===== src/rtl/pla_vector_driver_if.sv =====
// Stimulus/response bus between the exhaustive PLA sweep driver and the
// function under test, plus the compacted result outputs.
interface pla_vector_driver_if #(
    parameter int N_IN = 12
);
    logic            start;
    logic            hold;
    logic [N_IN-1:0] x;
    logic            x_valid;
    logic            y_in;
    logic            busy;
    logic            done;
    logic [N_IN:0]   onset_count;
    logic [15:0]     signature;

    // Driver side: issues vectors, samples y_in, reports results.
    modport master (
        input  start, hold, y_in,
        output x, x_valid, busy, done, onset_count, signature
    );

    // Controller / function-under-test side.
    modport slave (
        output start, hold, y_in,
        input  x, x_valid, busy, done, onset_count, signature
    );
endinterface


===== src/rtl/pla_vector_driver.sv =====
// Walks every N_IN-bit minterm onto x, samples y_in LAT cycles later and
// compacts the responses into an onset count and a 16-bit MISR signature.
module pla_vector_driver #(
    parameter int N_IN = 12,
    parameter int LAT  = 0
) (
    input  logic                clk,
    input  logic                rst_n,
    pla_vector_driver_if.master bus
);
    localparam int SRW = (LAT > 0) ? LAT : 1;
    localparam logic [N_IN:0] LAST_CNT = {1'b1, {N_IN{1'b0}}};
    localparam logic [N_IN:0] ONE_CNT  = {{N_IN{1'b0}}, 1'b1};

    typedef enum logic [1:0] {
        IDLE  = 2'd0,
        RUN   = 2'd1,
        DRAIN = 2'd2,
        DONE  = 2'd3
    } state_t;

    state_t          state_r, state_nxt_s;
    logic [N_IN:0]   cnt_r;
    logic [N_IN:0]   issue_vec_s;
    logic [N_IN-1:0] x_r;
    logic            x_valid_r;
    logic [SRW-1:0]  sr_r, sr_nxt_s;
    logic            busy_r, done_r;
    logic [N_IN:0]   onset_r;
    logic [15:0]     sig_r;
    logic            issue_s, clear_s, sample_s;

    // MISR step, feedback polynomial x^16+x^5+x^3+x^2+1.
    function automatic logic [15:0] misr_step(input logic [15:0] s, input logic y);
        return {s[14:0], 1'b0} ^ (s[15] ? 16'h002D : 16'h0000) ^ {15'b0, y};
    endfunction

    // Valid tracking: tail of the LAT-deep pipe (or x_valid itself) marks a sample.
    always_comb begin
        sr_nxt_s = (sr_r << 1) | SRW'(x_valid_r);
        if (LAT == 0) begin
            sample_s = x_valid_r;
        end else begin
            sample_s = sr_r[SRW-1];
        end
    end

    // Next-state and issue decision; cnt_r == LAST_CNT means every vector is out.
    always_comb begin
        state_nxt_s = state_r;
        issue_s     = 1'b0;
        clear_s     = 1'b0;
        case (state_r)
            IDLE: begin
                if (bus.start) begin
                    state_nxt_s = RUN;
                    issue_s     = 1'b1;
                    clear_s     = 1'b1;
                end else begin
                    state_nxt_s = IDLE;
                end
            end
            RUN: begin
                if (cnt_r == LAST_CNT) begin
                    state_nxt_s = (LAT == 0) ? DONE : DRAIN;
                end else if (!bus.hold) begin
                    issue_s = 1'b1;
                end else begin
                    issue_s = 1'b0;
                end
            end
            DRAIN: begin
                if (sr_nxt_s == '0) begin
                    state_nxt_s = DONE;
                end else begin
                    state_nxt_s = DRAIN;
                end
            end
            DONE:    state_nxt_s = IDLE;
            default: state_nxt_s = IDLE;
        endcase
        issue_vec_s = clear_s ? '0 : cnt_r;
    end

    // Sequencer registers: state, vector counter, x/x_valid, valid pipe, flags.
    always_ff @(posedge clk or negedge rst_n) begin
        if (!rst_n) begin
            state_r   <= IDLE;
            cnt_r     <= '0;
            x_r       <= '0;
            x_valid_r <= 1'b0;
            sr_r      <= '0;
            busy_r    <= 1'b0;
            done_r    <= 1'b0;
        end else begin
            state_r   <= state_nxt_s;
            x_valid_r <= issue_s;
            sr_r      <= sr_nxt_s;
            busy_r    <= (state_nxt_s == RUN) || (state_nxt_s == DRAIN);
            done_r    <= (state_nxt_s == DONE);
            if (issue_s) begin
                x_r   <= issue_vec_s[N_IN-1:0];
                cnt_r <= issue_vec_s + ONE_CNT;
            end else if (state_nxt_s == IDLE) begin
                x_r   <= '0;
                cnt_r <= cnt_r;
            end else begin
                x_r   <= x_r;
                cnt_r <= cnt_r;
            end
        end
    end

    // Response compaction; results hold after a sweep until the next start.
    always_ff @(posedge clk or negedge rst_n) begin
        if (!rst_n) begin
            onset_r <= '0;
            sig_r   <= 16'h0000;
        end else if (clear_s) begin
            onset_r <= '0;
            sig_r   <= 16'h0000;
        end else if (sample_s) begin
            onset_r <= onset_r + {{N_IN{1'b0}}, bus.y_in};
            sig_r   <= misr_step(sig_r, bus.y_in);
        end else begin
            onset_r <= onset_r;
            sig_r   <= sig_r;
        end
    end

    assign bus.x           = x_r;
    assign bus.x_valid     = x_valid_r;
    assign bus.busy        = busy_r;
    assign bus.done        = done_r;
    assign bus.onset_count = onset_r;
    assign bus.signature   = sig_r;
endmodule


===== src/flat_wrapper.sv =====
// flat-port wrapper written by rule: the top's interface ports become plain ports
module pla_vector_driver_flat 
#(
    parameter int N_IN = 12,
    parameter int LAT  = 0
)
  (clk, rst_n, bus_start, bus_hold, bus_y_in, bus_x, bus_x_valid, bus_busy, bus_done, bus_onset_count, bus_signature);
  pla_vector_driver_if #(.N_IN(N_IN)) bus_i ();
  input  logic clk;
  input  logic rst_n;
  input wire logic [$bits(bus_i.start)-1:0] bus_start;
  input wire logic [$bits(bus_i.hold)-1:0] bus_hold;
  input wire logic [$bits(bus_i.y_in)-1:0] bus_y_in;
  output wire logic [$bits(bus_i.x)-1:0] bus_x;
  output wire logic [$bits(bus_i.x_valid)-1:0] bus_x_valid;
  output wire logic [$bits(bus_i.busy)-1:0] bus_busy;
  output wire logic [$bits(bus_i.done)-1:0] bus_done;
  output wire logic [$bits(bus_i.onset_count)-1:0] bus_onset_count;
  output wire logic [$bits(bus_i.signature)-1:0] bus_signature;
  assign bus_i.start = bus_start;
  assign bus_i.hold = bus_hold;
  assign bus_i.y_in = bus_y_in;
  assign bus_x = bus_i.x;
  assign bus_x_valid = bus_i.x_valid;
  assign bus_busy = bus_i.busy;
  assign bus_done = bus_i.done;
  assign bus_onset_count = bus_i.onset_count;
  assign bus_signature = bus_i.signature;
  pla_vector_driver #(.N_IN(N_IN), .LAT(LAT)) u_core (.clk(clk), .rst_n(rst_n), .bus(bus_i));
endmodule

===== config.mk =====
export PLATFORM = asap7
export DESIGN_NAME = pla_vector_driver_flat
export DESIGN_NICKNAME = d
export VERILOG_FILES = /design/src/rtl/pla_vector_driver_if.sv /design/src/rtl/pla_vector_driver.sv /design/src/flat_wrapper.sv
export SDC_FILE = /design/constraint.sdc
export NUM_CORES = 1
export LEC_CHECK = 0
export ABC_AREA = 1
export ABC_CLOCK_PERIOD_IN_PS = 280
export BUFFER_PORTS_ARGS = -buffer_cell BUFx3_ASAP7_75t_R
export CAP_MARGIN = 0
export CORE_UTILIZATION = 50
export CORNER = TC
export DETAILED_ROUTE_END_ITERATION = 12
export GPL_ROUTABILITY_DRIVEN = 0
export GPL_TIMING_DRIVEN = 0
export PLACE_DENSITY_LB_ADDON = 0.3
export SETUP_SLACK_MARGIN = 15.0
export SYNTH_ARGS = -nofsm -noshare
export SYNTH_HDL_FRONTEND = slang
export SYNTH_SLANG_ARGS = --single-unit

===== constraint.sdc =====
# times in ps, capacitances in fF
create_clock -name clk -period 280 [get_ports clk]
set_input_delay 14 -clock clk [delete_from_list [all_inputs] [get_ports clk]]
set_output_delay 14 -clock clk [all_outputs]
set_load 2 [all_outputs]

==> impl_results.html, run 1 <==
<table>
<tr><th>Metric</th><th>Value</th></tr>
<tr><th colspan="2">Outcome</th></tr>
<tr><td>Run status</td><td>finished clean</td></tr>
<tr><th colspan="2">STA</th></tr>
<tr><td>Max_slew headroom</td><td>19.02%</td></tr>
<tr><td>Worst hold slack</td><td>11.50 ps</td></tr>
<tr><td>Unrepaired setup endpoints after global routing</td><td>yes</td></tr>
<tr><td>Post-route clock period utilization</td><td>94.90%</td></tr>
<tr><td>Maximum operating frequency</td><td>3763 MHz</td></tr>
<tr><td>Setup WS post-layout</td><td>14.27 ps</td></tr>
<tr><td>Tightest Pin Transition</td><td>259.1 ps</td></tr>
<tr><td>Final Hold Violating Endpoints</td><td>0</td></tr>
<tr><td>Final worst clock skew</td><td>6.290 ps</td></tr>
<tr><td>Max-slew violations</td><td>0</td></tr>
<tr><td>Post-layout min period</td><td>265.7 ps</td></tr>
<tr><td>Endpoints failing setup</td><td>0</td></tr>
<tr><th colspan="2">Setup path</th></tr>
<tr><td>CP delay by family, top</td><td>simple AND/OR/NAND/NOR gates</td></tr>
<tr><td>Worst R2R Start</td><td>u_core.cnt_r[6]</td></tr>
<tr><td>Critical path launch point type</td><td>flop</td></tr>
<tr><td>Max FO, Critical Path</td><td>4</td></tr>
<tr><td>Worst setup path startpoint</td><td>u_core.cnt_r[6]</td></tr>
<tr><td>CP max stage delay</td><td>80 ps</td></tr>
<tr><td>Library cell appearing most often on the critical path</td><td>NAND2x2</td></tr>
<tr><td>Slowest cell on the critical path</td><td>DFFASRHQNx1</td></tr>
<tr><td>Critical Path AT</td><td>309 ps</td></tr>
<tr><td>Crit path buffers/inverters</td><td>1</td></tr>
<tr><td>Classification of the worst setup path</td><td>flop to flop</td></tr>
<tr><td>Critical path capture point type</td><td>flop</td></tr>
<tr><td>CP required</td><td>324 ps</td></tr>
<tr><td>Series of cell instances along the critical path</td><td>NAND2x2 -&gt; NOR2x2 -&gt; NAND2x2 -&gt; OAI21x1 -&gt; BUFx3 -&gt; OR3x1 -&gt; AOI21x1</td></tr>
<tr><th colspan="2">Placed design</th></tr>
<tr><td>Hpwl dp</td><td>586 µm</td></tr>
<tr><td>Pre-CTS setup slack</td><td>-23.09 ps</td></tr>
<tr><td>Cell count after placement</td><td>503</td></tr>
<tr><td>Port buffer count</td><td>48</td></tr>
<tr><td>Post-DP Area</td><td>54.86 µm²</td></tr>
<tr><th colspan="2">CTS</th></tr>
<tr><td>Number of H-tree branching levels</td><td>3</td></tr>
<tr><td>Clock root cell</td><td>BUFx2</td></tr>
<tr><td>CTS Buffer Depth</td><td>2</td></tr>
<tr><td>Clock-pin transition on the worst setup and hold timing paths</td><td>33 ps</td></tr>
<tr><td>Number of buffers added by the clock tree synthesis step</td><td>9</td></tr>
<tr><td>CTS sink count</td><td>59</td></tr>
<tr><td>Clock tree from TritonCTS</td><td>built</td></tr>
<tr><td>Clk Latency, worst-skew pair</td><td>65 ps</td></tr>
<tr><th colspan="2">Detailed routing</th></tr>
<tr><td>DR iter-0 viols</td><td>76</td></tr>
<tr><td>Wirelength per Cell</td><td>1.513 µm</td></tr>
<tr><td>Vias per std cell</td><td>5.738</td></tr>
<tr><td>Number of vias in the routed layout</td><td>3,156</td></tr>
<tr><td>Pre-antenna DRT Iters</td><td>4</td></tr>
<tr><td>Routed Wire Length</td><td>832 µm</td></tr>
<tr><td>DRT antenna net count</td><td>0</td></tr>
<tr><td>Drc violations</td><td>0</td></tr>
<tr><th colspan="2">Yosys</th></tr>
<tr><td>Synthesized cell area</td><td>45.88 µm²</td></tr>
<tr><td>Number of cells produced by synthesis</td><td>327</td></tr>
<tr><td>Yosys warnings</td><td>1</td></tr>
<tr><td>Distinct cell type count of the synthesized netlist</td><td>28</td></tr>
<tr><td>Mean post-synth cell area</td><td>0.1403 µm²</td></tr>
<tr><td>Sequential element share of the synthesized area</td><td>48.74%</td></tr>
<tr><td>Dominant register cell in the synthesized netlist</td><td>DFFASRHQNx1</td></tr>
<tr><td>Proportion of register bits with asynchronous set or reset after synthesis</td><td>100.0%</td></tr>
<tr><td>Seq cells post-synth</td><td>59</td></tr>
<tr><th colspan="2">Die</th></tr>
<tr><td>Starting Density</td><td>51.09%</td></tr>
<tr><td>Height of the chip</td><td>11.58 µm</td></tr>
<tr><td>Area of the core region</td><td>89.81 µm²</td></tr>
<tr><td>Overall die area</td><td>134.1 µm²</td></tr>
<tr><td>Horizontal die dimension</td><td>11.58 µm</td></tr>
<tr><td>Row Count</td><td>35</td></tr>
<tr><td>Number of top-level pins</td><td>49</td></tr>
<tr><th colspan="2">Cells and area</th></tr>
<tr><td>Summed area of non-filler cells in the final layout</td><td>59.28 µm²</td></tr>
<tr><td>Number of diodes added for antenna fixing</td><td>0</td></tr>
<tr><td>Non-Filler Instances</td><td>550</td></tr>
<tr><td>Total number of nets in the final design</td><td>480</td></tr>
<tr><td>Area overhead of the layout relative to synthesis</td><td>29.20%</td></tr>
<tr><td>Fraction of layout instances using a drive strength above 1</td><td>31.67%</td></tr>
<tr><th colspan="2">GRT</th></tr>
<tr><td>Vias in the first global route</td><td>3,029</td></tr>
<tr><td>Global-route wire length before repair</td><td>1.395 mm</td></tr>
<tr><td>GRT Residual Overflow</td><td>0</td></tr>
<tr><td>Total Routing Usage GR</td><td>7.976%</td></tr>
<tr><td>Largest net degree at the start of global routing</td><td>60</td></tr>
<tr><th colspan="2">Power</th></tr>
<tr><td>Switching fraction of total power</td><td>38.59%</td></tr>
<tr><td>Cell leakage power</td><td>42.78 nW</td></tr>
<tr><td>Pwr dens</td><td>16,250 mW/mm²</td></tr>
<tr><td>Relative contribution of combinational cells to total power</td><td>45.0%</td></tr>
<tr><td>Share of power burned in the clock network</td><td>17.4%</td></tr>
<tr><td>Worst VDD drop</td><td>0.005612 V</td></tr>
<tr><td>Internal cell power</td><td>0.5916 mW</td></tr>
<tr><td>Reported net switching power</td><td>0.3718 mW</td></tr>
<tr><td>Part of the power in registers</td><td>37.6%</td></tr>
<tr><th colspan="2">Hold path</th></tr>
<tr><td>Min-delay src</td><td>bus_start</td></tr>
<tr><td>Classification of the worst-slack hold path</td><td>input port to flop</td></tr>
<tr><th colspan="2">Flow run</th></tr>
<tr><td>Count of max-cap constraint violations</td><td>0</td></tr>
</table>
[metal layers]
| layer | GRT usage (%) | routed length [µm] | vias up |
|---|---|---|---|
| M4 | 2.319 | 73 | 35 |
| M3 | 16.66 | 428 | 172 |
| M6 | 0 | 0 | 0 |
| M2 | 17.12 | 300 | 1708 |
| M1 | - | - | 1241 |
| M7 | 0 | 0 | - |
| M5 | 2.986 | 30 | 0 |
[metrics by stage]
stage          TNS (ps)  power [mW]  util, %
2_1_floorplan         0      0.6551        -
3_3_place_gp     -299.0      0.7653    61.09
3_5_place_dp     -300.9      0.7713    61.09
4_1_cts               0      0.9610    65.32
5_1_grt               0      0.9978    66.01
6_report              0      0.9634    66.01
[worst paths after layout]
path	depth (start not counted)	slack [ps]	endpoint
max reg2reg	7	14	u_core.cnt_r[1]
min	4	11	u_core.state_r[0]
max in group asynchronous	3	199	u_core.bus.x[7]
min reg2reg	1	54	u_core.bus.x[3]
max	7	14	u_core.cnt_r[1]
min in group asynchronous	3	24	u_core.bus.signature[12]
[placed cells by master (no fill, tap or decap), types with 2 or more instances in the layout]
master,n
XNOR2x2,3
AND3x1,24
AOI21x1,6
INVx2,6
DFFASRHQNx1,59
INVx1,60
OR3x1,5
NAND2x2,6
XOR2x2,11
AND2x2,6
INVx3,5
BUFx6f,2
OAI21x1,21
NOR2x1,30
BUFx2,16
TIEHIx1,59
BUFx3,77
NOR2x2,4
NAND3x1,4
NOR3x1,2
INVx4,2
AO21x1,24
OA21x2,6
NAND2x1,31
[kinds of logic (layout without fill, tap and decap cells)]
logic type	count (synthesis)	in the layout	share of synthesized area, %
XOR/XNOR	14	14	4.894
buffers and inverters	78	173	8.516
AND/OR/NAND/NOR	116	116	24.28
AO/OA/AOI/OAI	59	59	13.47
flip-flops	59	59	48.74
other	1	59	0.09533
[power by group through the flow]
| stage | logic, mW | clock network [mW] | registers (mW) |
|---|---|---|---|
| 2_1_floorplan | 0.284 | 0 | 0.371 |
| 6_report | 0.433 | 0.168 | 0.363 |
| 4_1_cts | 0.429 | 0.168 | 0.364 |
| 5_1_grt | 0.454 | 0.176 | 0.368 |
| 3_3_place_gp | 0.387 | 0 | 0.378 |
| 3_5_place_dp | 0.392 | 0 | 0.380 |
[area by class of cell]
cell class              instances  area [µm²]
repair buffers                 79       6.896
fillers                       492       30.53
plain buffers                   9      0.8748
clock inverters                 5      0.4228
well taps                      70       2.041
multi-input cells             189       19.87
flip-flops and latches         59       22.37
clock buffers                  11       1.035
tie cells                      59       2.581
inverters                      69       3.193
[Yosys cell counts (2+ instances only)]
cell | number | share of area, %
XNOR2x2 | 3 | 1.0
AND2x2 | 7 | 1.3
AND3x1 | 24 | 4.6
NAND2x1 | 32 | 6.1
BUFx2 | 6 | 0.95
INVx3 | 2 | 0.32
NOR3x1 | 3 | 1.0
INVx1 | 64 | 6.1
XOR2x2 | 11 | 3.8
NOR2x2 | 3 | 0.95
OR3x1 | 5 | 0.95
NAND3x1 | 4 | 1.4
NOR2x1 | 31 | 5.9
NAND2x2 | 5 | 1.6
DFFASRHQNx1 | 59 | 49
OA21x2 | 6 | 1.3
AOI21x1 | 6 | 1.5
AO21x1 | 24 | 4.6
OAI21x1 | 21 | 5.3
INVx2 | 3 | 0.38
[worst register-to-register path, delay by kind of cell (launching register included)]
kind	cells	stage delay, ps
AO/OA/AOI/OAI	2	42
buffers and inverters	1	33
AND/OR/NAND/NOR	4	91
flip-flops	1	80
[timing repair]
item	in CTS	in global routing
gates resized for setup	5	8
setup buffers	20	5
pin swaps	10	5
gates cloned	1	0
setup endpoints to repair	49	30
endpoints found under the hold margin	61	0
hold buffers	5	0
[registers in the layout, summed over array words and instances, names as in the netlist]
name and count:
u_core.bus.busy 1, u_core.bus.done 1, u_core.bus.onset_count 13, u_core.bus.signature 16
u_core.bus.x 12, u_core.bus.x_valid 1, u_core.cnt_r 13, u_core.state_r 2
Power figures use the tool's default switching activity.
==> run 2, diff against run 1 <==
--- a/config.mk
+++ b/config.mk
@@ -5,7 +5,6 @@
 export SDC_FILE = /design/constraint.sdc
 export NUM_CORES = 1
 export LEC_CHECK = 0
-export ABC_AREA = 1
 export ABC_CLOCK_PERIOD_IN_PS = 280
 export BUFFER_PORTS_ARGS = -buffer_cell BUFx3_ASAP7_75t_R
 export CAP_MARGIN = 0
@@ -14,7 +13,7 @@
 export DETAILED_ROUTE_END_ITERATION = 12
 export GPL_ROUTABILITY_DRIVEN = 0
 export GPL_TIMING_DRIVEN = 0
-export PLACE_DENSITY_LB_ADDON = 0.3
+export PLACE_DENSITY_LB_ADDON = 0.08
 export SETUP_SLACK_MARGIN = 15.0
 export SYNTH_ARGS = -nofsm -noshare
 export SYNTH_HDL_FRONTEND = slang
==> run 2 against run 1 <==
Net effect: synthesized area fell by 3.1%; sequential power fell by 5.5%; global-route usage barely moved; total power fell by 9.0%; non-clock buffer count rose by 10; sequential share of layout area rose by 0.98 points; the flow now finishes with violations (negative setup slack); utilization rose by 0.98 points; clock skew fell by 0.85 ps; count of clock-buffer cells in the layout rose by 3; highest routed layer unchanged; final cell count fell by 4.5%; wire length fell by 1.8%; critical endpoint is now u_core.cnt_r[12].
==> impl_results.html, run 2 <==
<table>
<tr><th>Metric</th><th>Value</th></tr>
<tr><th colspan="2">Power</th></tr>
<tr><td>Relative contribution of combinational cells to total power</td><td>42.1% (-2.9 points)</td></tr>
<tr><td>Worst VDD drop</td><td>0.003978 V (-29%)</td></tr>
<tr><td>Share of power burned in the clock network</td><td>18.8% (+1.4 points)</td></tr>
<tr><td>Reported net switching power</td><td>0.2906 mW (-22%)</td></tr>
<tr><td>Cell leakage power</td><td>44.09 nW (+3.1%)</td></tr>
<tr><td>Part of the power in registers</td><td>39.1% (+1.5 points)</td></tr>
<tr><td>Switching fraction of total power</td><td>33.14% (-5.4 points)</td></tr>
<tr><td>Pwr dens</td><td>15,180 mW/mm² (-6.6%)</td></tr>
<tr><td>Internal cell power</td><td>0.5862 mW (-0.91%)</td></tr>
<tr><th colspan="2">Cells and area</th></tr>
<tr><td>Total number of nets in the final design</td><td>458 (-4.6%)</td></tr>
<tr><td>Area overhead of the layout relative to synthesis</td><td>29.93%</td></tr>
<tr><td>Fraction of layout instances using a drive strength above 1</td><td>38.51% (+6.8 points)</td></tr>
<tr><td>Max reg flops</td><td>16 (unchanged)</td></tr>
<tr><td>Non-Filler Instances</td><td>525 (-4.5%)</td></tr>
<tr><td>Number of diodes added for antenna fixing</td><td>0 (unchanged)</td></tr>
<tr><td>Commonest non-fill, non-tap cell in the layout</td><td>BUFx3</td></tr>
<tr><td>Highest-count cells in the layout ignoring fill and taps</td><td>BUFx3, DFFASRHQNx1, TIEHIx1</td></tr>
<tr><th colspan="2">Detailed routing</th></tr>
<tr><td>M2 wire length</td><td>317 µm (+5.7%)</td></tr>
<tr><td>Wirelength per Cell</td><td>1.556 µm (+2.9%)</td></tr>
<tr><td>Routed Wire Length</td><td>817 µm (-1.8%)</td></tr>
<tr><td>Pre-antenna DRT Iters</td><td>4 (unchanged)</td></tr>
<tr><td>Drc violations</td><td>0 (unchanged)</td></tr>
<tr><td>Routed wire length on M3</td><td>392 µm (-8.4%)</td></tr>
<tr><td>M4 layer wire length in the routed design</td><td>74 µm (+1.4%)</td></tr>
<tr><td>DRT antenna net count</td><td>0 (unchanged)</td></tr>
<tr><td>DR iter-0 viols</td><td>99 (+30%)</td></tr>
<tr><td>Number of vias in the routed layout</td><td>3,184 (+0.89%)</td></tr>
<tr><td>Vias per std cell</td><td>6.065 (+5.7%)</td></tr>
<tr><th colspan="2">Die</th></tr>
<tr><td>Number of top-level pins</td><td>49 (unchanged)</td></tr>
<tr><td>Area of the core region</td><td>86.26 µm² (-4.0%)</td></tr>
<tr><td>Starting Density</td><td>51.56% (+0.47 points)</td></tr>
<tr><td>Row Count</td><td>34 (-2.9%)</td></tr>
<tr><td>Horizontal die dimension</td><td>11.43 µm (-1.3%)</td></tr>
<tr><td>Overall die area</td><td>130.6 µm² (-2.6%)</td></tr>
<tr><td>Height of the chip</td><td>11.43 µm (-1.3%)</td></tr>
<tr><th colspan="2">Setup path</th></tr>
<tr><td>Critical path capture point type</td><td>flop</td></tr>
<tr><td>CP required</td><td>323 ps (about the same)</td></tr>
<tr><td>Max FO, Critical Path</td><td>5 (+1)</td></tr>
<tr><td>Critical Path AT</td><td>324 ps (+14 ps)</td></tr>
<tr><td>Classification of the worst setup path</td><td>flop to flop</td></tr>
<tr><td>Critical path launch point type</td><td>flop</td></tr>
<tr><th colspan="2">Flow run</th></tr>
<tr><td>Count of max-cap constraint violations</td><td>0 (unchanged)</td></tr>
<tr><th colspan="2">Yosys</th></tr>
<tr><td>Distinct cell type count of the synthesized netlist</td><td>24 (-14%)</td></tr>
<tr><td>Yosys warnings</td><td>1 (unchanged)</td></tr>
<tr><td>Sequential element share of the synthesized area</td><td>50.30% (+1.6 points)</td></tr>
<tr><td>Synthesized cell area</td><td>44.47 µm² (-3.1%)</td></tr>
<tr><td>Most numerous cell types in the synthesized netlist</td><td>DFFASRHQNx1, INVx1, OR3x1</td></tr>
<tr><td>Proportion of register bits with asynchronous set or reset after synthesis</td><td>100.0% (unchanged)</td></tr>
<tr><td>Most area-consuming cells after synthesis</td><td>DFFASRHQNx1, OR3x1, NAND2x1, INVx1, OA211x2</td></tr>
<tr><td>Dominant register cell in the synthesized netlist</td><td>DFFASRHQNx1</td></tr>
<tr><td>Most area-hungry cell type in the Yosys netlist</td><td>DFFASRHQNx1</td></tr>
<tr><td>Dominant cell by count in the synthesized netlist</td><td>DFFASRHQNx1</td></tr>
<tr><td>Mean post-synth cell area</td><td>0.1458 µm² (+3.9%)</td></tr>
<tr><td>Area share of the leading cell type in the synthesized netlist</td><td>50.30% (+1.6 points)</td></tr>
<tr><td>Number of cells produced by synthesis</td><td>305 (-6.7%)</td></tr>
<tr><td>Seq cells post-synth</td><td>59 (unchanged)</td></tr>
<tr><th colspan="2">GRT</th></tr>
<tr><td>Global-route wire length before repair</td><td>1.369 mm (-1.9%)</td></tr>
<tr><td>GRT Residual Overflow</td><td>0 (unchanged)</td></tr>
<tr><td>Total Routing Usage GR</td><td>7.984% (about the same)</td></tr>
<tr><td>Largest net degree at the start of global routing</td><td>33 (-45%)</td></tr>
<tr><td>Vias in the first global route</td><td>2,959 (-2.3%)</td></tr>
<tr><th colspan="2">CTS</th></tr>
<tr><td>Number of H-tree branching levels</td><td>3 (unchanged)</td></tr>
<tr><td>Number of buffers added by the clock tree synthesis step</td><td>9 (unchanged)</td></tr>
<tr><td>CTS sink count</td><td>59 (unchanged)</td></tr>
<tr><td>Clock tree from TritonCTS</td><td>built</td></tr>
<tr><td>Clk Latency, worst-skew pair</td><td>62 ps (-3 ps)</td></tr>
<tr><td>CTS Buffer Depth</td><td>2 (unchanged)</td></tr>
<tr><td>Clock root cell</td><td>BUFx2</td></tr>
<tr><td>Clock-pin transition on the worst setup and hold timing paths</td><td>27 ps (-6 ps)</td></tr>
<tr><th colspan="2">Outcome</th></tr>
<tr><td>Run status</td><td>finished with violations</td></tr>
<tr><td>Violated checks</td><td>negative setup slack</td></tr>
<tr><th colspan="2">Placed design</th></tr>
<tr><td>Hpwl dp</td><td>561.3 µm (-4.2%)</td></tr>
<tr><td>Port buffer count</td><td>48 (unchanged)</td></tr>
<tr><td>Cell count after placement</td><td>479 (-4.8%)</td></tr>
<tr><th colspan="2">STA</th></tr>
<tr><td>Max_slew headroom</td><td>60.25% (+41 points)</td></tr>
<tr><td>Final Hold Violating Endpoints</td><td>0 (unchanged)</td></tr>
<tr><td>Setup WS post-layout</td><td>-1.024 ps (-15.29 ps)</td></tr>
<tr><td>Aggregate negative setup slack</td><td>-1.024 ps (-1.024 ps)</td></tr>
<tr><td>Post-route clock period utilization</td><td>100.4% (+5.5 points)</td></tr>
<tr><td>Unrepaired setup endpoints after global routing</td><td>yes</td></tr>
<tr><td>Final worst clock skew</td><td>5.445 ps (-0.8454 ps)</td></tr>
<tr><td>Tightest Pin Transition</td><td>127.2 ps (-131.9 ps)</td></tr>
<tr><td>Post-layout min period</td><td>281.0 ps (+15.29 ps)</td></tr>
<tr><td>Endpoints failing setup</td><td>1 (+1)</td></tr>
<tr><td>Maximum operating frequency</td><td>3558 MHz (-5.4%)</td></tr>
<tr><td>Max-slew violations</td><td>0 (unchanged)</td></tr>
<tr><th colspan="2">Hold path</th></tr>
<tr><td>Classification of the worst-slack hold path</td><td>input port to asynchronous set/reset pin</td></tr>
</table>
[run 2: cell types whose count changed after synthesis, sizes merged, moves of 15 or more]
cell and change:
OR3 +22, OA211 +15, INV -20, AO21 -19, NOR2 -30, OR2 +17
[run 2: logic make-up after synthesis]
logic type             Yosys count  share of synthesized area [%]
other                            1                        0.09836
AO/OA/AOI/OAI                   43                          10.89
flip-flops                      59                          50.30
XOR/XNOR                        17                          6.230
buffers and inverters           68                          8.426
AND/OR/NAND/NOR                117                          24.07
[run 2: cell type report]
class / count / area, µm²
plain buffers: 19 / 1.837
clock buffers: 14 / 1.356
clock inverters: 1 / 0.07290
fillers: 491 / 28.47
inverters: 49 / 2.187
multi-input cells: 177 / 18.52
flip-flops and latches: 59 / 22.37
well taps: 68 / 1.983
tie cells: 59 / 2.581
repair buffers: 79 / 6.882
[run 2: metrics by stage]
| step | utilization [%] | hold WS [ps] | area (µm²) | setup WS [ps] | power [mW] |
|---|---|---|---|---|---|
| floorplan | - | -7.163 | 47.02 | -10.06 | 0.5749 |
| global placement | 61.68 | 49.78 | 53.20 | -23.70 | 0.6698 |
| detailed placement | 61.68 | 50.49 | 53.20 | -24.09 | 0.6738 |
| CTS | 66.45 | 3.077 | 57.31 | -7.457 | 0.8761 |
| global route | 66.99 | 0.3147 | 57.78 | -8.642 | 0.9092 |
| finish | 66.99 | 3.244 | 57.78 | -1.024 | 0.8769 |
[run 2: final timing paths]
kind                                                 to  cells after the start  slack [ps]         startpoint
worst min-delay path                    u_core.cnt_r[3]                      4           3              rst_n
worst max-delay path                   u_core.cnt_r[12]                      7          -1  u_core.state_r[0]
min in group clk                        u_core.bus.x[4]                      4           4           bus_hold
max in group asynchronous       u_core.bus.signature[1]                      5         167              rst_n
worst max register to register         u_core.cnt_r[12]                      7          -1  u_core.state_r[0]
worst min register to register         u_core.bus.x[10]                      2          68   u_core.bus.x[10]
[run 2: what timing repair did]
| item | in CTS | in global routing |
|---|---|---|
| gates cloned | 1 | 0 |
| pin swaps | 10 | 10 |
| setup buffers | 20 | 4 |
| resized for setup | 10 | 5 |
| hold buffers | 6 | 0 |
| setup endpoints to repair | 21 | 20 |
| hold endpoints to repair | 64 | 0 |
[run 2: worst max-delay path: stages (launching register included)]
cell         delay [ps]
DFFASRHQNx1          64
BUFx6f               23
AND3x1               17
BUFx6f               18
OR2x6                25
OR4x1                44
OR5x1                57
XNOR2x1              14
[run 2: power groups by stage]
stage                     logic (mW)  registers, mW  clock network [mW]
final                          0.369          0.343               0.165
after global routing           0.387          0.347               0.175
after CTS                      0.367          0.343               0.166
after detailed placement       0.305          0.369                   0
after global placement         0.302          0.368                   0
after floorplan                0.216          0.359                   0
[run 2: per-layer routing]
| layer | share of wire, % | track usage, % |
|---|---|---|
| M2 | 39 | 19.62 |
| M3 | 48 | 14.66 |
| M4 | 9.1 | 2.134 |
| M5 | 4.0 | 3.172 |
| M6 | 0 | 0 |
| M7 | 0 | 0 |
==> run 3, diff against run 2 <==
--- a/config.mk
+++ b/config.mk
@@ -7,8 +7,8 @@
 export LEC_CHECK = 0
 export ABC_CLOCK_PERIOD_IN_PS = 280
 export BUFFER_PORTS_ARGS = -buffer_cell BUFx3_ASAP7_75t_R
-export CAP_MARGIN = 0
-export CORE_UTILIZATION = 50
+export CAP_MARGIN = 20
+export CORE_UTILIZATION = 30
 export CORNER = TC
 export DETAILED_ROUTE_END_ITERATION = 12
 export GPL_ROUTABILITY_DRIVEN = 0
==> run 3 against run 2 <==
Net effect: the run still ends with negative setup slack unresolved; via count decreased by 2.1%; setup slack about the same; wire length up 13%; worst hold slack lost 2.0 ps; final cell count increased by 3.4%; die area increased by 54%; critical path depth unchanged; combinational power about the same; clock power is 20% higher; critical path type unchanged; largest power group unchanged.
==> impl_results.html, run 3 (synthesis results as in run 2) <==
<table>
<tr><th>Metric</th><th>Value</th></tr>
<tr><th colspan="2">CTS</th></tr>
<tr><td>Clock tree from TritonCTS</td><td>built</td></tr>
<tr><td>Clock root cell</td><td>BUFx4</td></tr>
<tr><td>CTS Buffer Depth</td><td>2 (unchanged)</td></tr>
<tr><td>Number of buffers added by the clock tree synthesis step</td><td>9 (unchanged)</td></tr>
<tr><td>Number of H-tree branching levels</td><td>3 (unchanged)</td></tr>
<tr><td>CTS sink count</td><td>59 (unchanged)</td></tr>
<tr><td>Clk Latency, worst-skew pair</td><td>61 ps (about the same)</td></tr>
<tr><td>Clock-pin transition on the worst setup and hold timing paths</td><td>22 ps (-5 ps)</td></tr>
<tr><th colspan="2">Setup path</th></tr>
<tr><td>Max FO, Critical Path</td><td>5 (unchanged)</td></tr>
<tr><td>Critical path capture point type</td><td>flop</td></tr>
<tr><td>Depth of the most critical reg-to-reg path</td><td>7 (unchanged)</td></tr>
<tr><td>Critical Path AT</td><td>324 ps (about the same)</td></tr>
<tr><td>Critical path launch point type</td><td>flop</td></tr>
<tr><td>CP required</td><td>323 ps (about the same)</td></tr>
<tr><td>Classification of the worst setup path</td><td>flop to flop</td></tr>
<tr><th colspan="2">GRT</th></tr>
<tr><td>Largest net degree at the start of global routing</td><td>55 (+67%)</td></tr>
<tr><td>GRT Residual Overflow</td><td>0 (unchanged)</td></tr>
<tr><td>Total Routing Usage GR</td><td>6.107% (-1.9 points)</td></tr>
<tr><td>Global-route wire length before repair</td><td>1.511 mm (+10%)</td></tr>
<tr><td>Vias in the first global route</td><td>3,029 (+2.4%)</td></tr>
<tr><th colspan="2">Flow run</th></tr>
<tr><td>Count of max-cap constraint violations</td><td>0 (unchanged)</td></tr>
<tr><th colspan="2">STA</th></tr>
<tr><td>Worst hold slack</td><td>1.238 ps (-2.006 ps)</td></tr>
<tr><td>Unrepaired setup endpoints after global routing</td><td>yes</td></tr>
<tr><td>Setup WS post-layout</td><td>-0.9840 ps (+0.04019 ps)</td></tr>
<tr><td>Post-route clock period utilization</td><td>100.4% (about the same)</td></tr>
<tr><td>Max-slew violations</td><td>0 (unchanged)</td></tr>
<tr><td>Tightest Pin Transition</td><td>196.6 ps (+69.41 ps)</td></tr>
<tr><td>Maximum operating frequency</td><td>3559 MHz (about the same)</td></tr>
<tr><td>Final Hold Violating Endpoints</td><td>0 (unchanged)</td></tr>
<tr><td>Endpoints failing setup</td><td>1 (unchanged)</td></tr>
<tr><td>Max_slew headroom</td><td>38.56% (-22 points)</td></tr>
<tr><td>Post-layout min period</td><td>281.0 ps (-0.04019 ps)</td></tr>
<tr><td>Final worst clock skew</td><td>3.559 ps (-1.885 ps)</td></tr>
<tr><th colspan="2">Detailed routing</th></tr>
<tr><td>Wirelength per Cell</td><td>1.705 µm (+9.6%)</td></tr>
<tr><td>Number of vias in the routed layout</td><td>3,117 (-2.1%)</td></tr>
<tr><td>Pre-antenna DRT Iters</td><td>3 (-1)</td></tr>
<tr><td>Routed Wire Length</td><td>926 µm (+13%)</td></tr>
<tr><td>Vias per std cell</td><td>5.740 (-5.3%)</td></tr>
<tr><td>Drc violations</td><td>0 (unchanged)</td></tr>
<tr><td>DR iter-0 viols</td><td>73 (-26%)</td></tr>
<tr><td>DRT antenna net count</td><td>0 (unchanged)</td></tr>
<tr><th colspan="2">Power</th></tr>
<tr><td>Cell leakage power</td><td>44.41 nW (+0.72%)</td></tr>
<tr><td>Pwr dens</td><td>15,560 mW/mm² (+2.5%)</td></tr>
<tr><td>Worst VDD drop</td><td>0.003170 V (-20%)</td></tr>
<tr><td>Sum of internal, switching and leakage power</td><td>0.9097 mW (+3.7%)</td></tr>
<tr><th colspan="2">Cells and area</th></tr>
<tr><td>Total number of nets in the final design</td><td>455 (-0.66%)</td></tr>
<tr><td>Max reg flops</td><td>16 (unchanged)</td></tr>
<tr><td>Commonest non-fill, non-tap cell in the layout</td><td>BUFx3</td></tr>
<tr><td>Non-Filler Instances</td><td>543 (+3.4%)</td></tr>
<tr><td>Number of diodes added for antenna fixing</td><td>0 (unchanged)</td></tr>
<tr><td>Highest-count cells in the layout ignoring fill and taps</td><td>BUFx3, DFFASRHQNx1, TIEHIx1</td></tr>
<tr><td>Fraction of layout instances using a drive strength above 1</td><td>38.24% (-0.27 points)</td></tr>
<tr><td>Final Util</td><td>40.69% (-26 points)</td></tr>
<tr><td>Area overhead of the layout relative to synthesis</td><td>31.48%</td></tr>
<tr><th colspan="2">Outcome</th></tr>
<tr><td>Run status</td><td>finished with violations</td></tr>
<tr><td>Violated checks</td><td>negative setup slack</td></tr>
<tr><th colspan="2">Die</th></tr>
<tr><td>Number of top-level pins</td><td>49 (unchanged)</td></tr>
<tr><td>Height of the chip</td><td>14.17 µm (+24%)</td></tr>
<tr><td>Area of the core region</td><td>143.7 µm² (+67%)</td></tr>
<tr><td>Starting Density</td><td>30.95% (-21 points)</td></tr>
<tr><td>Row Count</td><td>44 (+29%)</td></tr>
<tr><td>Overall die area</td><td>200.9 µm² (+54%)</td></tr>
<tr><td>Horizontal die dimension</td><td>14.17 µm (+24%)</td></tr>
<tr><th colspan="2">Placed design</th></tr>
<tr><td>Pre-CTS setup slack</td><td>-25.86 ps (-1.764 ps)</td></tr>
<tr><td>Cell count after placement</td><td>499 (+4.2%)</td></tr>
<tr><td>Port buffer count</td><td>48 (unchanged)</td></tr>
<tr><td>Hpwl dp</td><td>620 µm (+10%)</td></tr>
<tr><th colspan="2">Hold path</th></tr>
<tr><td>Classification of the worst-slack hold path</td><td>input port to asynchronous set/reset pin</td></tr>
</table>
## run 3: cell count changes in the layout (fill, tap and decap cells not counted)
| cell | delta |
|---|---|
| BUFx2 | -14 |
| BUFx4 | +9 |
| BUFx3 | +1 |
| BUFx4f | +1 |
| BUFx6f | -1 |
| INVx2 | +1 |
| INVx4 | +1 |
## run 3: path summary, 6_finish.rpt
| path | startpoint | endpoint | slack (ps) |
|---|---|---|---|
| worst min register to register | u_core.bus.x[2] | u_core.bus.x[2] | 69 |
| min in group clk | bus_y_in | u_core.bus.onset_count[0] | 7 |
| max in group asynchronous | rst_n | u_core.bus.onset_count[10] | 200 |
| worst max-delay path | u_core.state_r[0] | u_core.cnt_r[12] | -1 |
| worst max register to register | u_core.state_r[0] | u_core.cnt_r[12] | -1 |
| worst min-delay path | rst_n | u_core.bus.onset_count[9] | 1 |
## run 3: routing by layer
metal	routed length [µm]	up-vias	global-route usage, %
M1	-	1208	-
M2	405	1757	14.69
M3	423	111	10.71
M4	53	41	1.631
M5	43	0	3.195
M6	0	0	0
M7	0	-	0
## run 3: layout make-up
class / instances / area (µm²)
fillers: 802 / 85.23
flip-flops and latches: 59 / 22.37
multi-input cells: 177 / 18.52
repair buffers: 77 / 6.751
tie cells: 59 / 2.581
well taps: 88 / 2.566
inverters: 49 / 2.172
plain buffers: 18 / 1.735
clock buffers: 13 / 1.545
clock inverters: 3 / 0.2333
## run 3: where the power goes
part	internal, mW	switching (mW)
Clock	0.104	0.0937
Combinational	0.207	0.162
Sequential	0.301	0.0429
## run 3: what timing repair did
action                                  in CTS  in global routing
endpoints found under the hold margin       64                  0
pin swaps                                    7                  6
setup buffers                               20                  3
hold buffers                                 5                  0
resized for setup                            7                  8
cloned                                       1                  0
endpoints found under the setup margin      20                 39
## run 3: worst max-delay path, stage by stage, from the launching register on
cell	delay, ps
DFFASRHQNx1	63
BUFx6f	23
AND3x1	16
BUFx6f	18
OR2x6	25
OR4x1	44
OR5x1	57
XNOR2x1	14
## run 3: metrics by stage
stage / area, µm² / setup TNS [ps]
2_1_floorplan: 47.02 / -12.71
3_3_place_gp: 53.79 / -102.6
3_5_place_dp: 53.79 / -100.1
4_1_cts: 57.88 / -5.871
5_1_grt: 58.47 / -5.974
6_report: 58.47 / -0.9840
